**config.mk**
```make
export PLATFORM = ihp-sg13g2
export DESIGN_NAME = alu_arbiter_flat
export DESIGN_NICKNAME = d
export VERILOG_FILES = /design/src/rtl/alu_arbiter_if.sv /design/src/rtl/alu_arbiter.sv /design/src/flat_wrapper.sv
export SDC_FILE = /design/constraint.sdc
export NUM_CORES = 1
export LEC_CHECK = 0
export BUFFER_PORTS_ARGS = -buffer_cell sg13g2_buf_4
export CAP_MARGIN = 10
export CORE_UTILIZATION = 45
export CTS_CLUSTER_DIAMETER = 50
export CTS_CLUSTER_SIZE = 6
export DETAILED_ROUTE_END_ITERATION = 8
export PLACE_DENSITY = 0.81
export SLEW_MARGIN = 0
export SYNTH_ARGS = -nofsm -noshare
export SYNTH_HDL_FRONTEND = slang
export SYNTH_SLANG_ARGS = --single-unit
```
**constraint.sdc**
```tcl
create_clock -name clk -period 1.4 [get_ports clk]
set_clock_uncertainty 0.05 [all_clocks]
set_input_delay 0.14 -clock clk [delete_from_list [all_inputs] [get_ports clk]]
set_output_delay 0.14 -clock clk [all_outputs]
set_load 0.01 [all_outputs]
```
**src/rtl/alu_arbiter_if.sv**
```systemverilog
// Request, response, ALU and flag signals between the arbiter and its neighbours.
// The arbiter uses the slave modport; requesters, the consumer and the ALU use the master side.
interface alu_arbiter_if #(
  parameter int DATA_W = 8
);
  logic              req0_valid;
  logic              req0_ready;
  logic [2:0]        req0_op;
  logic [DATA_W-1:0] req0_a;
  logic [DATA_W-1:0] req0_b;
  logic              req0_upd_flags;

  logic              req1_valid;
  logic              req1_ready;
  logic [2:0]        req1_op;
  logic [DATA_W-1:0] req1_a;
  logic [DATA_W-1:0] req1_b;
  logic              req1_upd_flags;

  logic              resp_valid;
  logic              resp_ready;
  logic              resp_id;
  logic [DATA_W-1:0] resp_data;
  logic              resp_c;
  logic              resp_z;

  logic [2:0]        alu_operation;
  logic [DATA_W-1:0] alu_a;
  logic [DATA_W-1:0] alu_b;
  logic [DATA_W-1:0] alu_c;
  logic              alu_c_flag;
  logic              alu_z_flag;

  logic              flags_c;
  logic              flags_z;

  modport slave (
    input  req0_valid, req0_op, req0_a, req0_b, req0_upd_flags,
    input  req1_valid, req1_op, req1_a, req1_b, req1_upd_flags,
    output req0_ready, req1_ready,
    output resp_valid, resp_id, resp_data, resp_c, resp_z,
    input  resp_ready,
    output alu_operation, alu_a, alu_b,
    input  alu_c, alu_c_flag, alu_z_flag,
    output flags_c, flags_z
  );

  modport master (
    output req0_valid, req0_op, req0_a, req0_b, req0_upd_flags,
    output req1_valid, req1_op, req1_a, req1_b, req1_upd_flags,
    input  req0_ready, req1_ready,
    input  resp_valid, resp_id, resp_data, resp_c, resp_z,
    output resp_ready,
    input  alu_operation, alu_a, alu_b,
    output alu_c, alu_c_flag, alu_z_flag,
    input  flags_c, flags_z
  );
endinterface

```
**src/rtl/alu_arbiter.sv**
```systemverilog
// Two-port arbiter for one shared ALU: accept -> response valid 2 cycles later, 3 cycles per op minimum.
// Backpressure: a stalled response holds the FSM in RESP; no requester gets ready until the handshake.
module alu_arbiter #(
  parameter int FIXED_PRIORITY = 0,
  parameter int DATA_W         = 8
) (
  input logic          clk,
  input logic          rst,
  alu_arbiter_if.slave bus
);

  typedef enum logic [1:0] {IDLE, EXEC, RESP} state_t;

  state_t            state;
  logic              last_grant;
  logic              id_q;
  logic              upd_q;
  logic [2:0]        op_q;
  logic [DATA_W-1:0] a_q;
  logic [DATA_W-1:0] b_q;

  logic              resp_valid_q;
  logic              resp_id_q;
  logic [DATA_W-1:0] resp_data_q;
  logic              resp_c_q;
  logic              resp_z_q;
  logic              flags_c_q;
  logic              flags_z_q;

  logic              idle;
  logic              rr_pick1;
  logic              win1;
  logic              any_req;

  // On a tie, round-robin hands port 1 the grant only if port 0 had the last one.
  assign idle     = (state == IDLE);
  assign rr_pick1 = (FIXED_PRIORITY == 0) && !last_grant;
  assign win1     = bus.req1_valid && (!bus.req0_valid || rr_pick1);
  assign any_req  = bus.req0_valid || bus.req1_valid;

  assign bus.req0_ready = idle && bus.req0_valid && !win1;
  assign bus.req1_ready = idle && win1;

  // The ALU sees only latched operands, so its inputs never move outside an accept.
  assign bus.alu_operation = op_q;
  assign bus.alu_a         = a_q;
  assign bus.alu_b         = b_q;

  assign bus.resp_valid = resp_valid_q;
  assign bus.resp_id    = resp_id_q;
  assign bus.resp_data  = resp_data_q;
  assign bus.resp_c     = resp_c_q;
  assign bus.resp_z     = resp_z_q;
  assign bus.flags_c    = flags_c_q;
  assign bus.flags_z    = flags_z_q;

  always_ff @(posedge clk or posedge rst) begin
    if (rst) begin
      state        <= IDLE;
      last_grant   <= 1'b1;
      id_q         <= 1'b0;
      upd_q        <= 1'b0;
      op_q         <= '0;
      a_q          <= '0;
      b_q          <= '0;
      resp_valid_q <= 1'b0;
      resp_id_q    <= 1'b0;
      resp_data_q  <= '0;
      resp_c_q     <= 1'b0;
      resp_z_q     <= 1'b0;
      flags_c_q    <= 1'b0;
      flags_z_q    <= 1'b0;
    end else begin
      case (state)
        IDLE: begin
          if (any_req) begin
            op_q       <= win1 ? bus.req1_op        : bus.req0_op;
            a_q        <= win1 ? bus.req1_a         : bus.req0_a;
            b_q        <= win1 ? bus.req1_b         : bus.req0_b;
            upd_q      <= win1 ? bus.req1_upd_flags : bus.req0_upd_flags;
            id_q       <= win1;
            last_grant <= win1;
            state      <= EXEC;
          end
        end
        EXEC: begin
          resp_valid_q <= 1'b1;
          resp_id_q    <= id_q;
          resp_data_q  <= bus.alu_c;
          resp_c_q     <= bus.alu_c_flag;
          resp_z_q     <= bus.alu_z_flag;
          // Flags commit here, independent of when the consumer takes the response.
          if (upd_q) begin
            flags_c_q <= bus.alu_c_flag;
            flags_z_q <= bus.alu_z_flag;
          end
          state <= RESP;
        end
        RESP: begin
          if (bus.resp_ready) begin
            resp_valid_q <= 1'b0;
            state        <= IDLE;
          end
        end
        default: state <= IDLE;
      endcase
    end
  end

endmodule

```
**src/flat_wrapper.sv**
```systemverilog
// flat-port wrapper written by rule: the top's interface ports become plain ports
module alu_arbiter_flat 
#(
  parameter int FIXED_PRIORITY = 0,
  parameter int DATA_W         = 8
)
  (clk, rst, bus_req0_valid, bus_req0_op, bus_req0_a, bus_req0_b, bus_req0_upd_flags, bus_req1_valid, bus_req1_op, bus_req1_a, bus_req1_b, bus_req1_upd_flags, bus_req0_ready, bus_req1_ready, bus_resp_valid, bus_resp_id, bus_resp_data, bus_resp_c, bus_resp_z, bus_resp_ready, bus_alu_operation, bus_alu_a, bus_alu_b, bus_alu_c, bus_alu_c_flag, bus_alu_z_flag, bus_flags_c, bus_flags_z);
  alu_arbiter_if #(.DATA_W(DATA_W)) bus_i ();
  input logic clk;
  input logic rst;
  input wire logic [$bits(bus_i.req0_valid)-1:0] bus_req0_valid;
  input wire logic [$bits(bus_i.req0_op)-1:0] bus_req0_op;
  input wire logic [$bits(bus_i.req0_a)-1:0] bus_req0_a;
  input wire logic [$bits(bus_i.req0_b)-1:0] bus_req0_b;
  input wire logic [$bits(bus_i.req0_upd_flags)-1:0] bus_req0_upd_flags;
  input wire logic [$bits(bus_i.req1_valid)-1:0] bus_req1_valid;
  input wire logic [$bits(bus_i.req1_op)-1:0] bus_req1_op;
  input wire logic [$bits(bus_i.req1_a)-1:0] bus_req1_a;
  input wire logic [$bits(bus_i.req1_b)-1:0] bus_req1_b;
  input wire logic [$bits(bus_i.req1_upd_flags)-1:0] bus_req1_upd_flags;
  output wire logic [$bits(bus_i.req0_ready)-1:0] bus_req0_ready;
  output wire logic [$bits(bus_i.req1_ready)-1:0] bus_req1_ready;
  output wire logic [$bits(bus_i.resp_valid)-1:0] bus_resp_valid;
  output wire logic [$bits(bus_i.resp_id)-1:0] bus_resp_id;
  output wire logic [$bits(bus_i.resp_data)-1:0] bus_resp_data;
  output wire logic [$bits(bus_i.resp_c)-1:0] bus_resp_c;
  output wire logic [$bits(bus_i.resp_z)-1:0] bus_resp_z;
  input wire logic [$bits(bus_i.resp_ready)-1:0] bus_resp_ready;
  output wire logic [$bits(bus_i.alu_operation)-1:0] bus_alu_operation;
  output wire logic [$bits(bus_i.alu_a)-1:0] bus_alu_a;
  output wire logic [$bits(bus_i.alu_b)-1:0] bus_alu_b;
  input wire logic [$bits(bus_i.alu_c)-1:0] bus_alu_c;
  input wire logic [$bits(bus_i.alu_c_flag)-1:0] bus_alu_c_flag;
  input wire logic [$bits(bus_i.alu_z_flag)-1:0] bus_alu_z_flag;
  output wire logic [$bits(bus_i.flags_c)-1:0] bus_flags_c;
  output wire logic [$bits(bus_i.flags_z)-1:0] bus_flags_z;
  assign bus_i.req0_valid = bus_req0_valid;
  assign bus_i.req0_op = bus_req0_op;
  assign bus_i.req0_a = bus_req0_a;
  assign bus_i.req0_b = bus_req0_b;
  assign bus_i.req0_upd_flags = bus_req0_upd_flags;
  assign bus_i.req1_valid = bus_req1_valid;
  assign bus_i.req1_op = bus_req1_op;
  assign bus_i.req1_a = bus_req1_a;
  assign bus_i.req1_b = bus_req1_b;
  assign bus_i.req1_upd_flags = bus_req1_upd_flags;
  assign bus_req0_ready = bus_i.req0_ready;
  assign bus_req1_ready = bus_i.req1_ready;
  assign bus_resp_valid = bus_i.resp_valid;
  assign bus_resp_id = bus_i.resp_id;
  assign bus_resp_data = bus_i.resp_data;
  assign bus_resp_c = bus_i.resp_c;
  assign bus_resp_z = bus_i.resp_z;
  assign bus_i.resp_ready = bus_resp_ready;
  assign bus_alu_operation = bus_i.alu_operation;
  assign bus_alu_a = bus_i.alu_a;
  assign bus_alu_b = bus_i.alu_b;
  assign bus_i.alu_c = bus_alu_c;
  assign bus_i.alu_c_flag = bus_alu_c_flag;
  assign bus_i.alu_z_flag = bus_alu_z_flag;
  assign bus_flags_c = bus_i.flags_c;
  assign bus_flags_z = bus_i.flags_z;
  alu_arbiter #(.FIXED_PRIORITY(FIXED_PRIORITY), .DATA_W(DATA_W)) u_core (.clk(clk), .rst(rst), .bus(bus_i));
endmodule
```
## After elaboration in Yosys (flattened, before gate mapping)

Index checks and enable logic that the tools add are counted.
W data, S select, Z words.

- Bits in registers: 38
- Bits of input ports: 55
- Output and inout bits: 35
- Logic and storage cells: 42

- Equality and inequality tests: 4
- Multiplexer cells: 9
- Reductions and logical operators: 15

Operators by type and width:

| operator | number |
|---|---|
| $mux W8 | 2 |
| $reduce_and A2 Y1 | 4 |
| $pmux W2 S3 | 1 |
| $logic_and A1 B1 Y1 | 4 |
| $mux W2 | 2 |
| $ne A2 B2 Y1 const B | 2 |
| $logic_not A1 Y1 | 3 |
| $mux W3 | 1 |
| $eq A2 B1 Y1 const B | 1 |
| $eq A2 B2 Y1 const B | 1 |
| $logic_not A2 Y1 | 1 |
| $logic_or A1 B1 Y1 | 2 |
| $mux W1 | 2 |
| $pmux W1 S2 | 1 |
| $reduce_bool A2 Y1 | 1 |

## Longest topological paths before layout

Gate-level depths: netlist (run 1).

- Word-level depth: 5
- Depth in mapped cells: 4

## Worst setup path after synthesis (run 1)

OpenSTA, ideal clock, no wires.

- Path kind: register -> register
- Start point: register u_core.state[1]
- End point: register u_core.a_q[0], in the netlist u_core.bus.alu_a[0]
- Setup time: 121 ps
- Data arrival time: 667 ps
- Data required time: 1229 ps
- Slack: 562 ps
- Stages on the path, launching flop included: 5
- Path buffers: 1
- Cell sequence: dfrbpq_1 > nor2_2 > buf_8 > nand4_1 > nand3_1

- Word-level cells in the longest chain between the ends: 2

Ends and longest elaborated chain:

| what | line | RTL |
|---|---|---|
| from (decl) | alu_arbiter.sv:14 | `state_t state;` |
| from (signal assigned) | alu_arbiter.sv:59 | `state <= IDLE;` |
| from (signal assigned) | alu_arbiter.sv:83 | `state <= EXEC;` |
| from (signal assigned) | alu_arbiter.sv:97 | `state <= RESP;` |
| $logic_not A2 Y1 | alu_arbiter.sv:74 | `case (state)` |
| $reduce_and A2 Y1 (no source line) | - |  |
| to (signal assigned) | alu_arbiter.sv:78 | `a_q <= win1 ? bus.req1_a : bus.req0_a;` |
| to (decl) | alu_arbiter.sv:19 | `logic [DATA_W-1:0] a_q;` |

Every way passes these cells.
A chain may end at the register's enable or synchronous reset.

## Worst setup path in the final report (run 1)

- Start point: register u_core.state[1]
- End point: output bus_req0_ready

- Word-level cells in the longest chain between the ends: 3

Ends and longest elaborated chain:

| what | line | RTL |
|---|---|---|
| $logic_not A2 Y1 | alu_arbiter.sv:36 | `assign idle = (state == IDLE);` |
| $logic_and A1 B1 Y1 (2 in series) | alu_arbiter.sv:41 | `assign bus.req0_ready = idle && bus.req0_valid && !win1;` |
| to (decl) | flat_wrapper.sv:21 | `output wire logic [$bits(bus_i.req0_ready)-1:0] bus_req0_ready;` |

Every way passes these cells.

==> impl_metrics.py, run 1 <==
metrics = {
    "final_layout": {
        "design_area_sq_um": 4760,
        "fin_nets": 337,
        "syn_to_final_growth_pct": 42.7,
        "drive_gt1_frac": 0.372,
        "final_util": 0.670,
        "fillers": 355,
        "final_common_cell": "buf_4",
        "diodes": 0,
        "mostFrequentLayoutCells": "98 x buf_4, 40 x nand4_1, 38 x dfrbpq_1, 26 x buf_1",
    },
    "critical_path": {
        "timing.rr.end": "u_core.bus.alu_b[5]",
        "critPathArrivalTime_ns": 0.99,
        "rr_worst_depth": 5,
        "cp-endpoint": "bus_req0_ready",
        "critPathLaunchType": "flop",
        "rrSetupSlack_ns": 0.32,
        "path_cells": "nor2_2 > buf_8 > and3_1 > buf_4",
        "slowest_delay_ns": 0.23,
        "r2r-start": "u_core.state[1]",
        "critPathMaxFanout": 8,
        "worstSetupStartpoint": "u_core.state[1]",
        "required_ns": 1.21,
        "cp_slowest_cell": "dfrbpq_1",
        "crit_type": "flop to primary output",
        "end_kind": "primary output",
    },
    "synthesis": {
        "synth_nets": 224,
        "synth.top_cell.area_share": 0.558,
        "yosysWarningCount": 1,
        "syn-cell-area_sq_um": 3330,
        "netlist-cell-type-count": 21,
        "yosys-top-cells-area": "dfrbpq_1 56%, nand4_1 13%, mux2_1 7.1%, nand3_1 5.4%, o21ai_1 5.4%",
        "yosysSeqAreaShare": 0.558,
        "syn_inst": 169,
        "yosysTopAreaCell": "dfrbpq_1",
        "syn_area_per_cell_sq_um": 19.7,
        "yosys_register_bits": 38,
    },
    "min_path": {
        "hold_path_class": "primary input to flop",
    },
    "cts": {
        "clk_pin_slew_worst_paths_ns": 0.04,
        "cts_buffers": 9,
        "cts_tree": "built",
        "h-tree-depth": 3,
        "clk_root_buffer_cell": "buf_4",
        "cts.sinks": 38,
        "cts_setup_buffers": 0,
        "clockBufferDepth": 2,
        "clock_latency_ns": 0.22,
        "cts.repair.resized": 0,
        "hold_buffers": 0,
    },
    "global_routing": {
        "grt_pass1_wl_microns": 12200,
        "grt-ovfl-total": 0,
        "grt_start_max_net_pins": 9,
        "antenna_found_initial": 0,
        "grt_pass1_vias": 1843,
        "groute.usage.overall": 0.0765,
    },
    "drt": {
        "wl_metal3_microns": 3320,
        "ant_nets": 0,
        "dr.pass1.iters": 4,
        "drt_iter0_drc": 128,
        "wl_per_cell_microns": 27.9,
        "wl_metal2_microns": 4370,
        "drcViolationCount": 0,
        "wirelength_microns": 7860,
        "route.vias.total": 1706,
        "routed_via_density": 6.05,
        "wl_metal4_microns": 165,
    },
    "sta": {
        "rsz0062_at_grt": "false",
        "slew_viol_final": 0,
        "setup_violations": 0,
        "min_period_ns": 1.18,
        "tightestPinTransition_ns": 0.332,
        "hold_violations": 0,
        "maxSlewHeadroom": 0.868,
        "fin_crit_sh": 0.842,
        "drv_fanout": 0,
        "fmax_ghz": 0.848,
        "fin_tns_setup_ns": 0,
    },
    "floorplan": {
        "io_pins": 90,
        "core_sq_um": 7110,
        "fp.dieH_microns": 121,
        "tapCellCount": 0,
        "die_area_sq_um": 14700,
        "rows": 22,
        "die_w_microns": 121,
        "start_util": 0.469,
    },
    "placed_design": {
        "portBuffers": 89,
        "dp_hpwl_microns": 6530,
        "dpl_cell_area_sq_um": 4620,
        "place_congestion": 0.496,
    },
    "pwr": {
        "power.density_nw_per_um2": 967,
        "p_int_uw": 3410,
        "ir_drop_v": 0.00475,
        "seqPwrFrac": 0.525,
        "pwr-share-comb": 0.372,
        "leakagePower_uw": 0.182,
        "switching_share": 0.260,
        "p_switching_uw": 1190,
        "clkPwrFrac": 0.103,
    },
    "outcome": {
        "status": "finished, final reports clean",
    },
    "flow_run": {
        "drv_cap": 0,
    },
}
==> metal layers <==
layer	track usage	vias to the layer above	share of wire
Metal4	0.00195	0	0.021
Metal1	-	895	-
Metal3	0.113	35	0.42
Metal2	0.202	776	0.56
Metal5	0	-	0
==> cells in the mapped netlist <==
| cell | n |
|---|---|
| nor2_2 | 1 |
| nor3_1 | 1 |
| nand3_1 | 20 |
| a21oi_1 | 2 |
| and3_1 | 2 |
| or2_1 | 1 |
| or2_2 | 1 |
| nand4_1 | 40 |
| buf_2 | 3 |
| inv_1 | 4 |
| buf_1 | 5 |
| nand2_1 | 3 |
| mux2_1 | 13 |
| nand2b_1 | 2 |
| o21ai_1 | 20 |
| buf_8 | 6 |
| dfrbpq_1 | 38 |
| nor2_1 | 1 |
| nor2b_2 | 1 |
| buf_4 | 3 |
| a21o_1 | 2 |
==> worst min-delay path by stage <==
stage	start	endpoint	slack (ns)	cells after the start
detailed placement	u_core.bus.resp_valid	u_core.bus.resp_valid	0.25	2
floorplan	bus_req1_a[0]	u_core.bus.alu_a[0]	0.21	2
finish	bus_req1_a[1]	u_core.bus.alu_a[1]	0.05	3
global placement	u_core.bus.resp_valid	u_core.bus.resp_valid	0.25	2
global route	bus_alu_c_flag	u_core.bus.flags_c	0.04	2
CTS	bus_req1_b[3]	u_core.bus.alu_b[3]	0.04	3
==> final cells by class <==
class | count | area [sq um] | area share
Sequential cell | 38 | 1860 | 0.391
Timing Repair Buffer | 119 | 1530 | 0.322
Multi-Input combinational cell | 110 | 1200 | 0.253
Clock buffer | 9 | 131 | 0.0274
Inverter | 4 | 21.8 | 0.00457
Clock inverter | 2 | 10.9 | 0.00229
==> cell families after synthesis <==
kind of cell / Yosys count / synth area share
buffers and inverters: 21 / 0.0811
AOI/OAI and AO/OA: 24 / 0.0675
muxes: 13 / 0.0707
and+or+nand+nor: 73 / 0.223
DFF: 38 / 0.558
==> flip-flops by register name, indices dropped and copies added (netlist names) <==
signal,flops
u_core.bus.alu_a,8
u_core.bus.alu_b,8
u_core.bus.resp_data,8
u_core.bus.alu_operation,3
u_core.state,2
u_core.bus.flags_c,1
u_core.bus.flags_z,1
u_core.bus.resp_c,1
u_core.bus.resp_id,1
u_core.bus.resp_valid,1
u_core.bus.resp_z,1
u_core.id_q,1
u_core.last_grant,1
u_core.upd_q,1
==> power groups by stage <==
| stage | combinational (uW) | sequential [uW] | clock [uW] |
|---|---|---|---|
| 2_1_floorplan | 899 | 2470 | 0 |
| 3_3_place_gp | 1690 | 2420 | 0 |
| 3_5_place_dp | 1730 | 2430 | 0 |
| 4_1_cts | 1740 | 2420 | 484 |
| 5_1_grt | 1880 | 2460 | 524 |
| 6_report | 1710 | 2410 | 476 |
==> critical path: cells and delay by family (launching register included) <==
kind / cells / cell delay (ns)
flops: 1 / 0.23
buf+inv: 2 / 0.23
simple gates: 2 / 0.31
==> per-stage QoR <==
stage	setup WS, ns	instances	hold slack (ns)	total power [uW]
3_3_place_gp	0.380	271	0.249	4120
3_5_place_dp	0.348	271	0.248	4160
4_1_cts	0.214	282	0.0443	4640
5_1_grt	0.129	282	0.0416	4860
2_1_floorplan	0.341	169	0.208	3370
6_report	0.221	282	0.0505	4600
No activity file was read; power rests on OpenSTA's default activity.
==> run 2, diff against run 1 <==
--- a/config.mk
+++ b/config.mk
@@ -7,11 +7,11 @@
 export LEC_CHECK = 0
 export BUFFER_PORTS_ARGS = -buffer_cell sg13g2_buf_4
 export CAP_MARGIN = 10
-export CORE_UTILIZATION = 45
+export CORE_UTILIZATION = 44
 export CTS_CLUSTER_DIAMETER = 50
 export CTS_CLUSTER_SIZE = 6
 export DETAILED_ROUTE_END_ITERATION = 8
-export PLACE_DENSITY = 0.81
+export PLACE_DENSITY = 0.83
 export SLEW_MARGIN = 0
 export SYNTH_ARGS = -nofsm -noshare
 export SYNTH_HDL_FRONTEND = slang
==> constraint.sdc (replaced) <==
create_clock -name clk -period 1 [get_ports clk]
set_clock_uncertainty 0.05 [all_clocks]
set_input_delay 0.1 -clock clk [delete_from_list [all_inputs] [get_ports clk]]
set_output_delay 0.1 -clock clk [all_outputs]
set_load 0.01 [all_outputs]
==> impl_metrics.py, run 2 (synthesized netlist as in run 1, its figures left out) <==
metrics = {
    "outcome": {
        "status": "finished, final reports clean",
    },
    "placed_design": {
        "place_congestion": 0.498,
        "portBuffers": 89,
        "dp_hpwl_microns": 6640,
    },
    "global_routing": {
        "grt_pass1_wl_microns": 12300,
        "antenna_found_initial": 0,
        "groute.usage.overall": 0.0778,
        "grt_start_max_net_pins": 9,
        "grt_pass1_vias": 1818,
        "grt-ovfl-total": 0,
    },
    "final_layout": {
        "syn_to_final_growth_pct": 52.0,
        "final_common_cell": "buf_4",
        "diodes": 0,
        "fin_nets": 355,
        "drive_gt1_frac": 0.420,
        "mostFrequentLayoutCells": "97 x buf_4, 40 x nand4_1, 36 x dfrbpq_1, 24 x buf_1",
    },
    "critical_path": {
        "critPathLaunchType": "flop",
        "crit_type": "flop to primary output",
        "required_ns": 0.85,
        "end_kind": "primary output",
        "critPathMaxFanout": 5,
        "critPathArrivalTime_ns": 0.82,
    },
    "drt": {
        "ant_nets": 0,
        "wl_per_cell_microns": 27.9,
        "drcViolationCount": 0,
        "drt_iter0_drc": 159,
        "wirelength_microns": 8380,
        "routed_via_density": 5.96,
        "route.vias.total": 1789,
        "dr.pass1.iters": 4,
    },
    "floorplan": {
        "die_area_sq_um": 14900,
        "io_pins": 90,
        "tapCellCount": 0,
        "rows": 22,
        "die_w_microns": 122,
        "start_util": 0.464,
        "fp.dieH_microns": 122,
        "core_sq_um": 7190,
    },
    "pwr": {
        "ir_drop_v": 0.0163,
        "leakagePower_uw": 0.184,
        "power.density_nw_per_um2": 1350,
    },
    "cts": {
        "h-tree-depth": 3,
        "cts_buffers": 9,
        "clock_latency_ns": 0.22,
        "clk_root_buffer_cell": "buf_4",
        "cts.sinks": 38,
        "cts_tree": "built",
        "clk_pin_slew_worst_paths_ns": 0.05,
        "clockBufferDepth": 2,
    },
    "sta": {
        "drv_fanout": 0,
        "timing.hold.ws_ns": 0.00901,
        "tightestPinTransition_ns": 0.227,
        "maxSlewHeadroom": 0.909,
        "hold_violations": 0,
        "slew_viol_final": 0,
        "fin_crit_sh": 0.969,
        "fin_tns_setup_ns": 0,
        "fmax_ghz": 1.03,
        "rsz0062_at_grt": "true",
        "setup_violations": 0,
        "min_period_ns": 0.969,
    },
    "flow_run": {
        "drv_cap": 0,
    },
    "min_path": {
        "hold_path_class": "primary input to flop",
    },
}
-- run 2: cell types whose count changed in the layout (fill, tap and decap cells not counted), sizes merged --
cell	change
dlygate4sd3	+5
buf	+13
-- run 2: repair_timing --
item,4_1_cts,5_1_grt
hold buffers,2,3
hold endpoints to repair,2,3
resized for setup,2,13
pin swaps,1,14
endpoints found under the setup margin,2,19
setup buffers,7,6
-- run 2: report_power, final --
part | switching, uW | internal, uW
Combinational | 1160 | 1640
Sequential | 272 | 3100
Clock | 345 | 336
-- run 2: final cells by class --
class / count / area, sq um
clock inverter: 2 / 10.9
multi-input combinational: 110 / 1210
fill: 308 / 2120
timing repair buffer: 137 / 1830
sequential: 38 / 1870
inverter: 4 / 23.6
clock buffer: 9 / 131
-- run 2: per-stage QoR --
stage | worst slack, ns | utilization | power, uW | instance area (sq um) | cells
after detailed placement | 0.0765 | 0.654 | 5920 | 4700 | 274
after global placement | 0.109 | 0.654 | 5850 | 4700 | 274
after global routing | -0.0288 | 0.705 | 7240 | 5070 | 300
after floorplan | 0.162 | - | 4710 | 3340 | 169
after CTS | 0.00530 | 0.685 | 6680 | 4920 | 293
final | 0.0308 | 0.705 | 6860 | 5070 | 300
-- run 2: metal layers --
| layer | wire length (microns) | global-route usage | vias to the layer above |
|---|---|---|---|
| Metal1 | - | - | 932 |
| Metal2 | 4650 | 0.211 | 801 |
| Metal3 | 3330 | 0.112 | 56 |
| Metal4 | 396 | 0.000640 | 0 |
| Metal5 | 0 | 0 | - |
-- run 2: critical path: stages, from the launching register on --
cell and delay, ns:
dfrbpq_2 0.19, nor2_2 0.08, buf_8 0.09, and3_2 0.15
buf_8 0.08
-- run 2: path summary, 6_finish.rpt --
check                      slack [ns]             startpoint  cells after the start               endpoint
max                              0.03        u_core.state[0]                      4         bus_req1_ready
min                             0.009          bus_req1_a[5]                      3    u_core.bus.alu_a[5]
max reg2reg                      0.04      u_core.last_grant                      5    u_core.bus.alu_a[6]
min reg2reg                      0.27  u_core.bus.resp_valid                      2  u_core.bus.resp_valid
max in group asynchronous        0.53                    rst                      3    u_core.bus.alu_b[0]
min in group asynchronous        0.07                    rst                      2    u_core.bus.alu_b[1]
==> run 3, diff against run 2 <==
--- a/config.mk
+++ b/config.mk
@@ -5,13 +5,14 @@
 export SDC_FILE = /design/constraint.sdc
 export NUM_CORES = 1
 export LEC_CHECK = 0
+export ABC_AREA = 1
 export BUFFER_PORTS_ARGS = -buffer_cell sg13g2_buf_4
 export CAP_MARGIN = 10
-export CORE_UTILIZATION = 44
+export CORE_UTILIZATION = 42
 export CTS_CLUSTER_DIAMETER = 50
 export CTS_CLUSTER_SIZE = 6
 export DETAILED_ROUTE_END_ITERATION = 8
-export PLACE_DENSITY = 0.83
+export PLACE_DENSITY = 0.82
 export SLEW_MARGIN = 0
 export SYNTH_ARGS = -nofsm -noshare
 export SYNTH_HDL_FRONTEND = slang
==> impl_metrics.py, run 3 <==
metrics = {
    "outcome": {
        "status": "finished, final reports clean",
    },
    "final_layout": {
        "final_common_cell": "buf_4",
        "mostFrequentLayoutCells": "103 x buf_4, 61 x nand3_1, 36 x dfrbpq_1, 24 x nand2_1, 14 x inv_1",
        "diodes": 0,
        "syn_to_final_growth_pct": 57.7,
        "design_area_sq_um": 4830,
        "fin_nets": 353,
        "drive_gt1_frac": 0.426,
    },
    "synthesis": {
        "synth.top_cell.area_share": 0.608,
        "netlist-cell-type-count": 12,
        "yosysMostFrequentCell": "nand3_1",
        "yosys-top-cells-area": "dfrbpq_1 61%, nand3_1 18%, nand2_1 6.2%, mux2_1 4.7%, inv_1 2.5%",
        "syn_area_per_cell_sq_um": 17.5,
        "syn-cell-area_sq_um": 3060,
        "yosys_register_bits": 38,
        "syn_inst": 175,
        "synth_flop_cell": "dfrbpq_1",
        "synth_nets": 230,
        "yosysWarningCount": 1,
        "yosysSeqAreaShare": 0.608,
        "yosysTopAreaCell": "dfrbpq_1",
        "netlist_top_cells_count": "61 x nand3_1, 38 x dfrbpq_1, 26 x nand2_1",
    },
    "drt": {
        "wirelength_microns": 7590,
        "ant_nets": 0,
        "wl_per_cell_microns": 25.5,
        "routed_via_density": 5.35,
        "drt_iter0_drc": 93,
        "wl_metal2_microns": 4290,
        "dr.pass1.iters": 4,
        "wl_metal3_microns": 3150,
        "wl_metal4_microns": 136,
        "route.vias.total": 1593,
        "drcViolationCount": 0,
    },
    "pwr": {
        "ir_drop_v": 0.0185,
        "power.density_nw_per_um2": 1350,
        "leakagePower_uw": 0.179,
        "power.total_uw": 6520,
    },
    "cts": {
        "clk_root_buffer_cell": "buf_4",
        "clk_pin_slew_worst_paths_ns": 0.04,
        "cts_buffers": 9,
        "h-tree-depth": 3,
        "cts_tree": "built",
        "clockBufferDepth": 2,
        "clock_latency_ns": 0.23,
        "cts.sinks": 38,
    },
    "sta": {
        "tightestPinTransition_ns": 0.203,
        "drv_fanout": 0,
        "setup_violations": 0,
        "min_period_ns": 0.958,
        "fin_crit_sh": 0.958,
        "slew_viol_final": 0,
        "fmax_ghz": 1.04,
        "maxSlewHeadroom": 0.919,
        "final.setup.worst_slack_ns": 0.0417,
        "rsz0062_at_grt": "true",
        "hold_violations": 0,
    },
    "placed_design": {
        "place_congestion": 0.534,
        "dp_hpwl_microns": 6260,
        "portBuffers": 89,
        "dpl_cell_area_sq_um": 4560,
        "pre_cts_ws_ns": 0.0572,
    },
    "critical_path": {
        "timing.rr.end": "u_core.bus.alu_a[7]",
        "end_kind": "primary output",
        "crit_type": "flop to primary output",
        "critPathMaxFanout": 2,
        "rr_worst_depth": 6,
        "required_ns": 0.85,
        "r2r-start": "u_core.state[0]",
        "critPathLaunchType": "flop",
        "rrSetupSlack_ns": 0.06,
        "critPathArrivalTime_ns": 0.81,
    },
    "floorplan": {
        "fp.dieH_microns": 120,
        "io_pins": 90,
        "rows": 22,
        "die_w_microns": 120,
        "die_area_sq_um": 14500,
        "start_util": 0.433,
        "tapCellCount": 0,
        "core_sq_um": 7070,
    },
    "global_routing": {
        "grt_pass1_vias": 1652,
        "antenna_found_initial": 0,
        "grt-ovfl-total": 0,
        "groute.usage.overall": 0.0745,
        "grt_start_max_net_pins": 9,
        "grt_pass1_wl_microns": 11400,
    },
    "flow_run": {
        "drv_cap": 0,
    },
    "min_path": {
        "hold_path_class": "primary input to flop",
        "holdPathEnd": "u_core.bus.alu_b[1]",
        "min_path_cells": 3,
        "min-delay-start": "bus_req1_b[1]",
    },
}
run 3: cell count changes in the layout (fill, tap and decap cells not counted), moves of 3 or more:
cell	delta
o21ai_1	-15
buf_4	+6
inv_1	+9
buf_1	-12
buf_8	-4
nand2_1	+22
mux2_1	-5
nor2_1	+3
nand4_1	-40
nand3_1	+41
run 3: worst max path at each step:
stage | cells past startpoint | from | endpoint
finish | 6 | u_core.last_grant | bus_req1_ready
global route | 6 | u_core.last_grant | bus_req1_ready
CTS | 5 | u_core.last_grant | bus_req0_ready
detailed placement | 5 | u_core.state[0] | u_core.last_grant
global placement | 4 | u_core.state[1] | u_core.bus.resp_data[5]
floorplan | 4 | u_core.state[0] | u_core.bus.resp_data[0]
run 3: logic make-up after synthesis:
group | synth area share
AND/OR/NAND/NOR | 0.259
AO/OA/AOI/OAI | 0.0332
buffers and inverters | 0.0527
multiplexers | 0.0474
flip-flops | 0.608
run 3: metal layers:
metal,up-vias,part of all wire,global-route usage
Metal2,698,0.57,0.204
Metal1,874,-,-
Metal5,-,0,0
Metal3,21,0.42,0.106
Metal4,0,0.018,0.000660
run 3: report_power, final:
group / switching [uW] / internal (uW)
sequential: 254 / 3090
clock: 340 / 335
combinational: 1080 / 1420
total: 1680 / 4840
run 3: critical path, stage by stage, from the launching register on:
cell	delay, ns
dfrbpq_2	0.20
inv_2	0.04
a21oi_2	0.06
buf_2	0.09
nand2_2	0.06
inv_1	0.04
buf_4	0.09
run 3: final cells by class:
type / instances / area [sq um]
Timing Repair Buffer: 123 / 1690
Fill cell: 348 / 2240
Multi-Input combinational cell: 112 / 1060
Clock buffer: 9 / 131
Sequential cell: 38 / 1870
Inverter: 14 / 79.8
Clock inverter: 2 / 10.9
run 3: stage by stage:
| step | cells | TNS, ns | util | hold slack (ns) |
|---|---|---|---|---|
| 6_report | 298 | 0 | 0.684 | 0.00797 |
| 3_5_place_dp | 280 | 0 | 0.645 | 0.236 |
| 3_3_place_gp | 280 | 0 | 0.645 | 0.232 |
| 4_1_cts | 295 | -0.0167 | 0.673 | 0.00248 |
| 2_1_floorplan | 175 | 0 | - | 0.164 |
| 5_1_grt | 298 | -0.0254 | 0.684 | 0.000946 |
run 3: timing repair:
item                                    4_1_cts  5_1_grt
pin swaps                                     1        1
setup buffers                                 3        1
hold buffers                                  1        2
endpoints found under the hold margin         1        2
resized for setup                             4        9
endpoints found under the setup margin        2        4
